**src/rtl/emulib_dmamodel_inflight_ctrl_if.sv**
```systemverilog
// Handshake bundle around the DMA in-flight gate: host-side and issue-queue-side
// AR/AW/W valid/ready pairs, plus the observed R and B handshakes.
interface emulib_dmamodel_inflight_ctrl_if #(
  parameter int LEN_WIDTH = 8
);
  logic                 s_arvalid;
  logic                 s_arready;
  logic                 s_awvalid;
  logic                 s_awready;
  logic [LEN_WIDTH-1:0] s_awlen;
  logic                 s_wvalid;
  logic                 s_wready;
  logic                 s_wlast;
  logic                 m_arvalid;
  logic                 m_arready;
  logic                 m_awvalid;
  logic                 m_awready;
  logic                 m_wvalid;
  logic                 m_wready;
  logic                 rvalid;
  logic                 rready;
  logic                 rlast;
  logic                 bvalid;
  logic                 bready;

  // Environment view: host and issue queues around the gate.
  modport master (
    output s_arvalid, s_awvalid, s_awlen, s_wvalid, s_wlast,
           m_arready, m_awready, m_wready,
           rvalid, rready, rlast, bvalid, bready,
    input  s_arready, s_awready, s_wready, m_arvalid, m_awvalid, m_wvalid
  );

  // Gate view.
  modport slave (
    input  s_arvalid, s_awvalid, s_awlen, s_wvalid, s_wlast,
           m_arready, m_awready, m_wready,
           rvalid, rready, rlast, bvalid, bready,
    output s_arready, s_awready, s_wready, m_arvalid, m_awvalid, m_wvalid
  );
endinterface

```
**src/rtl/emulib_dmamodel_inflight_ctrl.sv**
```systemverilog
// DMA in-flight limiter: caps outstanding AR/AW bursts, holds W until AW is accepted,
// checks WLAST against AWLEN and reports drain. Optional no-progress timeout: DMA_INFLIGHT_TIMEOUT_EN.
module emulib_dmamodel_inflight_ctrl #(
  parameter int MAX_R_INFLIGHT = 4,
  parameter int MAX_W_INFLIGHT = 4,
  parameter int LEN_WIDTH      = 8,
  parameter int TIMEOUT_CYCLES = 1024
) (
  input  logic                                mdl_clk,
  input  logic                                mdl_rst,
  emulib_dmamodel_inflight_ctrl_if.slave      bus,
  input  logic                                drain_req,
  output logic                                drained,
  output logic [$clog2(MAX_R_INFLIGHT+1)-1:0] r_inflight,
  output logic [$clog2(MAX_W_INFLIGHT+1)-1:0] w_inflight,
  output logic                                err_wlast,
  output logic                                err_unexp,
  output logic                                err_timeout
);
  localparam int RC_W  = $clog2(MAX_R_INFLIGHT+1);
  localparam int WC_W  = $clog2(MAX_W_INFLIGHT+1);
  localparam int WB_W  = LEN_WIDTH + $clog2(MAX_W_INFLIGHT) + 1;
  localparam int PTR_W = (MAX_W_INFLIGHT > 1) ? $clog2(MAX_W_INFLIGHT) : 1;

  logic [RC_W-1:0]      r_rcnt;
  logic [WC_W-1:0]      r_wcnt;
  logic [WB_W-1:0]      r_wbeats;
  logic [LEN_WIDTH-1:0] r_len_q [MAX_W_INFLIGHT];
  logic [PTR_W-1:0]     r_wr_ptr;
  logic [PTR_W-1:0]     r_rd_ptr;
  logic [WC_W-1:0]      r_fcnt;
  logic [LEN_WIDTH-1:0] r_beat_idx;
  logic                 r_drained;
  logic                 r_err_wlast;
  logic                 r_err_unexp;

  logic w_allow_ar, w_allow_aw, w_allow_w;
  logic w_ar_hs, w_aw_hs, w_w_hs, w_rlast_hs, w_b_hs;
  logic w_fifo_nempty, w_last_beat, w_push, w_pop;

  function automatic logic [PTR_W-1:0] ptr_inc(input logic [PTR_W-1:0] p);
    return (p == PTR_W'(MAX_W_INFLIGHT-1)) ? '0 : p + PTR_W'(1);
  endfunction

  assign w_allow_ar = (r_rcnt < RC_W'(MAX_R_INFLIGHT)) && !drain_req;
  assign w_allow_aw = (r_wcnt < WC_W'(MAX_W_INFLIGHT)) && !drain_req;
  assign w_allow_w  = (r_wbeats != '0);

  assign bus.m_arvalid = bus.s_arvalid && w_allow_ar;
  assign bus.s_arready = bus.m_arready && w_allow_ar;
  assign bus.m_awvalid = bus.s_awvalid && w_allow_aw;
  assign bus.s_awready = bus.m_awready && w_allow_aw;
  assign bus.m_wvalid  = bus.s_wvalid  && w_allow_w;
  assign bus.s_wready  = bus.m_wready  && w_allow_w;

  assign w_ar_hs    = bus.s_arvalid && bus.s_arready;
  assign w_aw_hs    = bus.s_awvalid && bus.s_awready;
  assign w_w_hs     = bus.s_wvalid  && bus.s_wready;
  assign w_rlast_hs = bus.rvalid && bus.rready && bus.rlast;
  assign w_b_hs     = bus.bvalid && bus.bready;

  // Head of the AWLEN FIFO describes the burst the current W beats belong to.
  assign w_fifo_nempty = (r_fcnt != '0);
  assign w_last_beat   = (r_beat_idx == r_len_q[r_rd_ptr]);
  assign w_pop         = w_w_hs && w_fifo_nempty && w_last_beat;
  assign w_push        = w_aw_hs && ((r_fcnt != WC_W'(MAX_W_INFLIGHT)) || w_pop);

  always_ff @(posedge mdl_clk or posedge mdl_rst) begin
    if (mdl_rst) begin
      r_rcnt      <= '0;
      r_wcnt      <= '0;
      r_wbeats    <= '0;
      r_drained   <= 1'b0;
      r_err_unexp <= 1'b0;
    end else begin
      if (w_ar_hs && !w_rlast_hs) begin
        r_rcnt <= r_rcnt + RC_W'(1);
      end else if (!w_ar_hs && w_rlast_hs) begin
        if (r_rcnt == '0) r_err_unexp <= 1'b1;
        else              r_rcnt      <= r_rcnt - RC_W'(1);
      end

      if (w_aw_hs && !w_b_hs) begin
        r_wcnt <= r_wcnt + WC_W'(1);
      end else if (!w_aw_hs && w_b_hs) begin
        if (r_wcnt == '0) r_err_unexp <= 1'b1;
        else              r_wcnt      <= r_wcnt - WC_W'(1);
      end

      if (w_aw_hs && w_w_hs)  r_wbeats <= r_wbeats + WB_W'(bus.s_awlen);
      else if (w_aw_hs)       r_wbeats <= r_wbeats + WB_W'(bus.s_awlen) + WB_W'(1);
      else if (w_w_hs)        r_wbeats <= r_wbeats - WB_W'(1);

      r_drained <= drain_req && (r_rcnt == '0) && (r_wcnt == '0) && (r_wbeats == '0);
    end
  end

  always_ff @(posedge mdl_clk or posedge mdl_rst) begin
    if (mdl_rst) begin
      r_wr_ptr    <= '0;
      r_rd_ptr    <= '0;
      r_fcnt      <= '0;
      r_beat_idx  <= '0;
      r_err_wlast <= 1'b0;
    end else begin
      if (w_push) r_wr_ptr <= ptr_inc(r_wr_ptr);
      if (w_pop)  r_rd_ptr <= ptr_inc(r_rd_ptr);
      if (w_push && !w_pop)      r_fcnt <= r_fcnt + WC_W'(1);
      else if (w_pop && !w_push) r_fcnt <= r_fcnt - WC_W'(1);

      if (w_pop)                          r_beat_idx <= '0;
      else if (w_w_hs && w_fifo_nempty)   r_beat_idx <= r_beat_idx + LEN_WIDTH'(1);

      // Mismatched beats are still forwarded; only the flag records them.
      if (w_w_hs && w_fifo_nempty && (bus.s_wlast != w_last_beat)) r_err_wlast <= 1'b1;
    end
  end

  always_ff @(posedge mdl_clk) begin
    if (w_push) r_len_q[r_wr_ptr] <= bus.s_awlen;
  end

`ifdef DMA_INFLIGHT_TIMEOUT_EN
  localparam int TMO_W = $clog2(TIMEOUT_CYCLES);

  logic [TMO_W-1:0] r_tmo;
  logic             r_err_tmo;
  logic             w_busy;
  logic             w_progress;

  assign w_busy     = (r_rcnt != '0) || (r_wcnt != '0) || (r_wbeats != '0);
  assign w_progress = (bus.rvalid && bus.rready) || w_b_hs || w_w_hs;

  // Flag on the edge where the count reaches TIMEOUT_CYCLES-1.
  always_ff @(posedge mdl_clk or posedge mdl_rst) begin
    if (mdl_rst) begin
      r_tmo     <= '0;
      r_err_tmo <= 1'b0;
    end else if (!w_busy || w_progress) begin
      r_tmo <= '0;
    end else begin
      r_tmo <= r_tmo + TMO_W'(1);
      if (r_tmo == TMO_W'(TIMEOUT_CYCLES-2)) r_err_tmo <= 1'b1;
    end
  end

  assign err_timeout = r_err_tmo;
`else
  assign err_timeout = 1'b0;
`endif

  assign drained    = r_drained;
  assign r_inflight = r_rcnt;
  assign w_inflight = r_wcnt;
  assign err_wlast  = r_err_wlast;
  assign err_unexp  = r_err_unexp;
endmodule

```
**src/flat_wrapper.sv**
```systemverilog
// flat-port wrapper written by rule: the top's interface ports become plain ports
module emulib_dmamodel_inflight_ctrl_flat 
#(
  parameter int MAX_R_INFLIGHT = 4,
  parameter int MAX_W_INFLIGHT = 4,
  parameter int LEN_WIDTH      = 8,
  parameter int TIMEOUT_CYCLES = 1024
)
  (mdl_clk, mdl_rst, drain_req, drained, r_inflight, w_inflight, err_wlast, err_unexp, err_timeout, bus_s_arvalid, bus_s_awvalid, bus_s_awlen, bus_s_wvalid, bus_s_wlast, bus_m_arready, bus_m_awready, bus_m_wready, bus_rvalid, bus_rready, bus_rlast, bus_bvalid, bus_bready, bus_s_arready, bus_s_awready, bus_s_wready, bus_m_arvalid, bus_m_awvalid, bus_m_wvalid);
  emulib_dmamodel_inflight_ctrl_if #(.LEN_WIDTH(LEN_WIDTH)) bus_i ();
  input  logic mdl_clk;
  input  logic mdl_rst;
  input  logic drain_req;
  output logic drained;
  output logic [$clog2(MAX_R_INFLIGHT+1)-1:0] r_inflight;
  output logic [$clog2(MAX_W_INFLIGHT+1)-1:0] w_inflight;
  output logic err_wlast;
  output logic err_unexp;
  output logic err_timeout;
  input wire logic [$bits(bus_i.s_arvalid)-1:0] bus_s_arvalid;
  input wire logic [$bits(bus_i.s_awvalid)-1:0] bus_s_awvalid;
  input wire logic [$bits(bus_i.s_awlen)-1:0] bus_s_awlen;
  input wire logic [$bits(bus_i.s_wvalid)-1:0] bus_s_wvalid;
  input wire logic [$bits(bus_i.s_wlast)-1:0] bus_s_wlast;
  input wire logic [$bits(bus_i.m_arready)-1:0] bus_m_arready;
  input wire logic [$bits(bus_i.m_awready)-1:0] bus_m_awready;
  input wire logic [$bits(bus_i.m_wready)-1:0] bus_m_wready;
  input wire logic [$bits(bus_i.rvalid)-1:0] bus_rvalid;
  input wire logic [$bits(bus_i.rready)-1:0] bus_rready;
  input wire logic [$bits(bus_i.rlast)-1:0] bus_rlast;
  input wire logic [$bits(bus_i.bvalid)-1:0] bus_bvalid;
  input wire logic [$bits(bus_i.bready)-1:0] bus_bready;
  output wire logic [$bits(bus_i.s_arready)-1:0] bus_s_arready;
  output wire logic [$bits(bus_i.s_awready)-1:0] bus_s_awready;
  output wire logic [$bits(bus_i.s_wready)-1:0] bus_s_wready;
  output wire logic [$bits(bus_i.m_arvalid)-1:0] bus_m_arvalid;
  output wire logic [$bits(bus_i.m_awvalid)-1:0] bus_m_awvalid;
  output wire logic [$bits(bus_i.m_wvalid)-1:0] bus_m_wvalid;
  assign bus_i.s_arvalid = bus_s_arvalid;
  assign bus_i.s_awvalid = bus_s_awvalid;
  assign bus_i.s_awlen = bus_s_awlen;
  assign bus_i.s_wvalid = bus_s_wvalid;
  assign bus_i.s_wlast = bus_s_wlast;
  assign bus_i.m_arready = bus_m_arready;
  assign bus_i.m_awready = bus_m_awready;
  assign bus_i.m_wready = bus_m_wready;
  assign bus_i.rvalid = bus_rvalid;
  assign bus_i.rready = bus_rready;
  assign bus_i.rlast = bus_rlast;
  assign bus_i.bvalid = bus_bvalid;
  assign bus_i.bready = bus_bready;
  assign bus_s_arready = bus_i.s_arready;
  assign bus_s_awready = bus_i.s_awready;
  assign bus_s_wready = bus_i.s_wready;
  assign bus_m_arvalid = bus_i.m_arvalid;
  assign bus_m_awvalid = bus_i.m_awvalid;
  assign bus_m_wvalid = bus_i.m_wvalid;
  emulib_dmamodel_inflight_ctrl #(.MAX_R_INFLIGHT(MAX_R_INFLIGHT), .MAX_W_INFLIGHT(MAX_W_INFLIGHT), .LEN_WIDTH(LEN_WIDTH), .TIMEOUT_CYCLES(TIMEOUT_CYCLES)) u_core (.mdl_clk(mdl_clk), .mdl_rst(mdl_rst), .bus(bus_i), .drain_req(drain_req), .drained(drained), .r_inflight(r_inflight), .w_inflight(w_inflight), .err_wlast(err_wlast), .err_unexp(err_unexp), .err_timeout(err_timeout));
endmodule
```
**config.mk**
```make
export PLATFORM = asap7
export DESIGN_NAME = emulib_dmamodel_inflight_ctrl_flat
export DESIGN_NICKNAME = d
export VERILOG_FILES = /design/src/rtl/emulib_dmamodel_inflight_ctrl_if.sv /design/src/rtl/emulib_dmamodel_inflight_ctrl.sv /design/src/flat_wrapper.sv
export SDC_FILE = /design/constraint.sdc
export NUM_CORES = 1
export LEC_CHECK = 0
export BUFFER_PORTS_ARGS = -buffer_cell BUFx2_ASAP7_75t_R
export CORE_ASPECT_RATIO = 2
export CORE_MARGIN = 1.5
export CORE_UTILIZATION = 61
export CORNER = WC
export CTS_CLUSTER_SIZE = 8
export DETAILED_ROUTE_END_ITERATION = 10
export HOLD_SLACK_MARGIN = 8.0
export MAX_ROUTING_LAYER = M5
export PLACE_DENSITY = 0.82
export SLEW_MARGIN = 25
export SYNTH_ARGS = -nofsm -noshare
export SYNTH_HDL_FRONTEND = slang
export SYNTH_SLANG_ARGS = --single-unit
```
**constraint.sdc**
```tcl
# times in ps, capacitances in fF
create_clock -name mdl_clk -period 1750 [get_ports mdl_clk]
set_input_delay 175 -clock mdl_clk [delete_from_list [all_inputs] [get_ports mdl_clk]]
set_output_delay 175 -clock mdl_clk [all_outputs]
set_load 5 [all_outputs]
```
### Yosys cells after proc, flatten, opt, wreduce, memory -nomap -nowiden

Memory sizes are Yosys's and may differ from the RTL's.
Cells that the tools add are included.

* register bits: 35
* bits in latches: 0
* RAM bits: 32
* ROM bits: 0
* input bits: 23
* output and inout port bits: 16
* word-level logic and storage cells: 103
* memories: 1

* add/subtract/negate cells: 12
* multipliers: 0
* div/mod/pow operators: 0
* magnitude comparators: 2
* eq/ne operators: 7
* shifts and indexed selects: 0
* mux-type cells: 23
* bitwise operators: 0
* reductions and logical operators: 48

Memory list
* u_core.r_len_q: words 4, width 8, read ports 1, clocked after memory_dff 0, wr ports 1, line emulib_dmamodel_inflight_ctrl.sv:28 `logic [LEN_WIDTH-1:0] r_len_q [MAX_W_INFLIGHT];`

Operators by type and width (number)
* 2-to-1 mux 11 bit: 3
* logical AND 1 bit: 28
* 2-to-1 mux 3 bit: 8
* 2-to-1 mux 8 bit: 2
* adder 11 x 1 -> 11 bit (second input constant): 1
* adder 11 x 8 -> 11 bit: 1
* zero test 11 bit: 1
* nonzero test 11 bit: 1
* subtractor 11 x 1 -> 11 bit (second input constant): 1
* adder 3 x 1 -> 3 bit (second input constant): 3
* subtractor 3 x 1 -> 3 bit (second input constant): 3
* adder 8 x 1 -> 8 bit (second input constant): 1
* == test 8 bit: 1
* 2-to-1 mux 1 bit: 8
* nonzero test 2 bit: 4
* zero test 1 bit: 7
* zero test 3 bit: 2
* less-than comparator 3 bit (second input constant): 2
* nonzero test 3 bit: 2
* adder 2 x 1 -> 2 bit (second input constant): 2
* == test 2 bit (second input constant): 2
* 2-to-1 mux 2 bit: 2
* != test 2 x 1 -> 1 bit (second input constant): 2
* AND reduction 2 bit: 2
* other kinds (3): 3

### Longest topological paths before layout

* depth after elaboration: 11
* depth in mapped cells: 13
* gate-level depth less buffers: 11

### Worst setup path before layout

Ideal clock, no wire load.

* path type: input to register
* start point: input bus_s_awlen[1]
* end point: register u_core.r_wbeats[9]
* data arrival time: 713.0 ps
* slack: 1026.4 ps
* stages: 11
* path through: BUFx12f > INVx8 > FAx1 > XNOR2x2 > XNOR2x2 > OR4x1 > OR4x1 > OR5x1 > OR3x1 > OA211x2 > BUFx6f

* cells in the longest elaborated chain, start to end: 4

RTL lines
* from (decl): line flat_wrapper.sv:22 `input wire logic [$bits(bus_i.s_awlen)-1:0] bus_s_awlen;`
* adder 11 x 8 -> 11 bit (*): line emulib_dmamodel_inflight_ctrl.sv:90, emulib_dmamodel_inflight_ctrl.sv:91
* adder 11 x 1 -> 11 bit: line emulib_dmamodel_inflight_ctrl.sv:91 `else if (w_aw_hs) r_wbeats <= r_wbeats + WB_W'(bus.s_awlen) + WB_W'(1);`
* 2-to-1 mux 11 bit: line emulib_dmamodel_inflight_ctrl.sv:91
* 2-to-1 mux 11 bit (*): line emulib_dmamodel_inflight_ctrl.sv:90 `if (w_aw_hs && w_w_hs) r_wbeats <= r_wbeats + WB_W'(bus.s_awlen);`
* to (signal assigned): line emulib_dmamodel_inflight_ctrl.sv:90
* to (signal assigned): line emulib_dmamodel_inflight_ctrl.sv:91
* to (signal assigned): line emulib_dmamodel_inflight_ctrl.sv:92 `else if (w_w_hs) r_wbeats <= r_wbeats - WB_W'(1);`
* to (decl): line emulib_dmamodel_inflight_ctrl.sv:27 `logic [WB_W-1:0] r_wbeats;`

Every way passes the cells marked *; elsewhere a longest branch is shown, timed or not.
A chain may end at the register's enable or synchronous reset.

### Worst setup path in the final report

* start point: register u_core.r_wbeats[2]
* end point: memory u_core.r_len_q[0][0]

* cells in the longest elaborated chain, start to end: 9

RTL lines
* nonzero test 11 bit: line emulib_dmamodel_inflight_ctrl.sv:47 `assign w_allow_w = (r_wbeats != '0);`
* logical AND 1 bit: line emulib_dmamodel_inflight_ctrl.sv:54 `assign bus.s_wready = bus.m_wready && w_allow_w;`
* logical AND 1 bit: line emulib_dmamodel_inflight_ctrl.sv:58 `assign w_w_hs = bus.s_wvalid && bus.s_wready;`
* logical AND 1 bit (2 in series): line emulib_dmamodel_inflight_ctrl.sv:65 `assign w_pop = w_w_hs && w_fifo_nempty && w_last_beat;`
* logical OR 1 bit: line emulib_dmamodel_inflight_ctrl.sv:66 `assign w_push = w_aw_hs && ((r_fcnt != WC_W'(MAX_W_INFLIGHT)) || w_pop);`
* logical AND 1 bit: line emulib_dmamodel_inflight_ctrl.sv:66
* 2-to-1 mux 1 bit: line emulib_dmamodel_inflight_ctrl.sv:120 `if (w_push) r_len_q[r_wr_ptr] <= bus.s_awlen;`
* 2-to-1 mux 1 bit (implied by the code): line emulib_dmamodel_inflight_ctrl.sv:120
* to (decl): line emulib_dmamodel_inflight_ctrl.sv:28

Every way passes these cells.

==> impl_metrics.ini <==
[pwr]
peakVddDrop_mv = 0.739
power.total_uw = 205
p_leak_nw = 784
powerDensity_nw_per_um2 = 2720

[status]
status = completed

[setup_path]
cp_common_cell = AND5x1
regToRegStartpoint = u_core.r_wbeats[2]
crit_required_ps = 1820
arrival_ps = 838
r2r_cells = 7
worst_path_max_delay_cell = DFFASRHQNx1
cp_top_family = simple AND/OR/NAND/NOR gates
r2r_end = u_core.r_len_q[0][0]
path_max_fanout = 38
critical_path.endpoint_type = flip-flop
cp_num_buf_inv = 0
critPathKind = flip-flop to flip-flop
rrSetupSlack_ps = 982
setup.worst_path.start = u_core.r_wbeats[2]
worstSetupStartpointType = flip-flop
slowest_delay_ps = 148
path_cells = AND5x1 -> AND5x1 -> OR3x1 -> AOI21x1 -> AO21x2 -> NAND2x1 -> AO21x1

[die]
initial_utilization = 0.621
core_um2 = 111
die_h_um = 18.0
dieArea_um2 = 189
ios = 39
die_w_um = 10.5
rows = 55

[detailed_routing]
wl_per_cell_um = 1.92
vias = 4814
wl_m3_um = 816
drtPass1Iterations = 4
viasPerCell = 6.93
drc = 0
wirelength_um = 1340
wl_m4_um = 73
m2Wirelength_um = 402
ant_nets = 0
first_iter_violations = 105

[cells_and_area]
layout_commonest_cell = AND3x1
syn2layout_area_growth_pct = 9.91
register_area_um2 = 22.6
nets = 604
antenna_cells = 0
drive_gt1_frac = 0.311
layout_common_cells = 59 x AND3x1, 55 x INVx1, 42 x NAND2x1
multiInputGateArea_um2 = 40.1
fillCellCount = 597

[clock_tree]
cts.sinks = 67
cts_buffer_depth = 2
insertion_delay_ps = 92
cts_hold_buf = 0
path_clk_slew_ps = 35
cts_buffers = 9
h-tree-depth = 3
cts_setup_buffers = 0
clockRootBuffer = BUFx4
cts_resized = 0
cts_tree = built

[timing]
fin_skew_ps = 6.18
worst_slew_pin_slew_ps = 209
setup_tns_ps = 0
fmax_ghz = 1.30
relSlewSlack = 0.347
period_needed_ps = 768
drv_slew = 0
rsz0062_at_grt = no
setup_viol_count_final = 0
hold_viol = 0
finalCritPeriodShare = 0.439

[grt]
first_global_vias = 4652
grt_overflow = 0
grt_max_degree = 39
track_usage = 0.113
grt_pass1_wl_um = 2130

[placed_design]
port_buffers = 37
dp_hpwl_um = 1070
globalplace.congestion = 0.636

[synth]
synth-async-reset-ratio = 0.522
synth_flop_cell = DFFASRHQNx1
synth_warnings = 1
ys_types = 45
synthCells = 527
syn_area_per_cell_um2 = 0.130
ys_seq_area_frac = 0.329
synth-seq-cells = 67
netlist_area_um2 = 68.7

[hold_path]
hold_path_class = flip-flop to flip-flop
whs_path_depth = 1
min_to = u_core.r_len_q[2][5]
hp-start = u_core.r_len_q[2][5]

[run]
max_cap_violations = 0
[kinds of logic after synthesis]
family	after synthesis	synth area share
compound gates	126	0.218
xor+xnor	43	0.100
fa+ha+maj	6	0.0125
buf+inv	93	0.0866
flops	67	0.329
other cells	2	0.00127
simple gates	190	0.252
[worst max-delay path by stage]
stage	endpoint	cells past startpoint	slack (ps)
after floorplan	u_core.r_wbeats[9]	11	1026
after global placement	u_core.r_wbeats[9]	10	989
after detailed placement	u_core.r_wbeats[9]	10	984
after CTS	u_core.r_len_q[0][0]	7	986
after global routing	u_core.r_len_q[0][0]	7	955
final	u_core.r_len_q[0][0]	7	982
[synth_stat cells (all sizes together) (6+ instances only)]
cell type  count  area share
AOI21         21       0.036
AND2          24       0.031
XNOR2         31       0.072
INV           60       0.041
AND5           8       0.014
OAI21         11       0.019
AND3          59       0.075
OR3           17       0.022
BUF           33       0.046
NOR2          14       0.018
AND4           9       0.013
DFFASRHQN     35        0.19
OR2            7      0.0089
DFFHQN        32        0.14
XOR2          12       0.028
OA31           6       0.019
AO21          39       0.050
OA21          10       0.015
OA211         18       0.031
NAND2         42       0.054
[power by group]
group | leakage (nW) | internal [mW] | switching [mW]
Combinational | 560 | 0.0535 | 0.0445
Clock | 37.0 | 0.0156 | 0.0136
Sequential | 187 | 0.0583 | 0.0189
Total | 784 | 0.128 | 0.0769
[cell type report]
| class | count | share of cell area |
|---|---|---|
| clock buffer | 12 | 0.0226 |
| clock inverter | 4 | 0.00464 |
| inverter | 60 | 0.0371 |
| multi-input combinational | 365 | 0.531 |
| sequential | 67 | 0.299 |
| tap | 110 | 0.0425 |
| tie | 36 | 0.0209 |
| timing repair buffer | 41 | 0.0423 |
[per-stage QoR]
stage / setup WS (ps) / cell area [um2] / instances / hold WS, ps / util
floorplan: 1026 / 70.2 / 561 / 77.0 / -
global placement: 989 / 73.1 / 677 / 79.1 / 0.660
detailed placement: 984 / 73.1 / 677 / 80.4 / 0.660
CTS: 986 / 75.1 / 693 / 80.4 / 0.679
global route: 955 / 75.5 / 695 / 82.8 / 0.682
finish: 982 / 75.5 / 695 / 79.8 / 0.682
[routing by layer]
layer	vias to the layer above	global-route usage	share of wire
M1	1887	-	-
M2	2671	0.142	0.30
M3	221	0.223	0.61
M4	35	0.0175	0.055
M5	0	0.0288	0.032
M6	0	-	0
M7	-	-	0
[flip-flops by register name, indices dropped and copies added (netlist names)]
| signal | flops |
|---|---|
| u_core.w_inflight | 3 |
| u_core.r_fcnt | 3 |
| u_core.r_len_q | 32 |
| u_core.r_beat_idx | 8 |
| u_core.r_wr_ptr | 2 |
| u_core.r_rd_ptr | 2 |
| u_core.err_unexp | 1 |
| u_core.r_wbeats | 11 |
| u_core.drained | 1 |
| u_core.err_wlast | 1 |
| u_core.r_inflight | 3 |
Power figures use the tool's default switching activity.
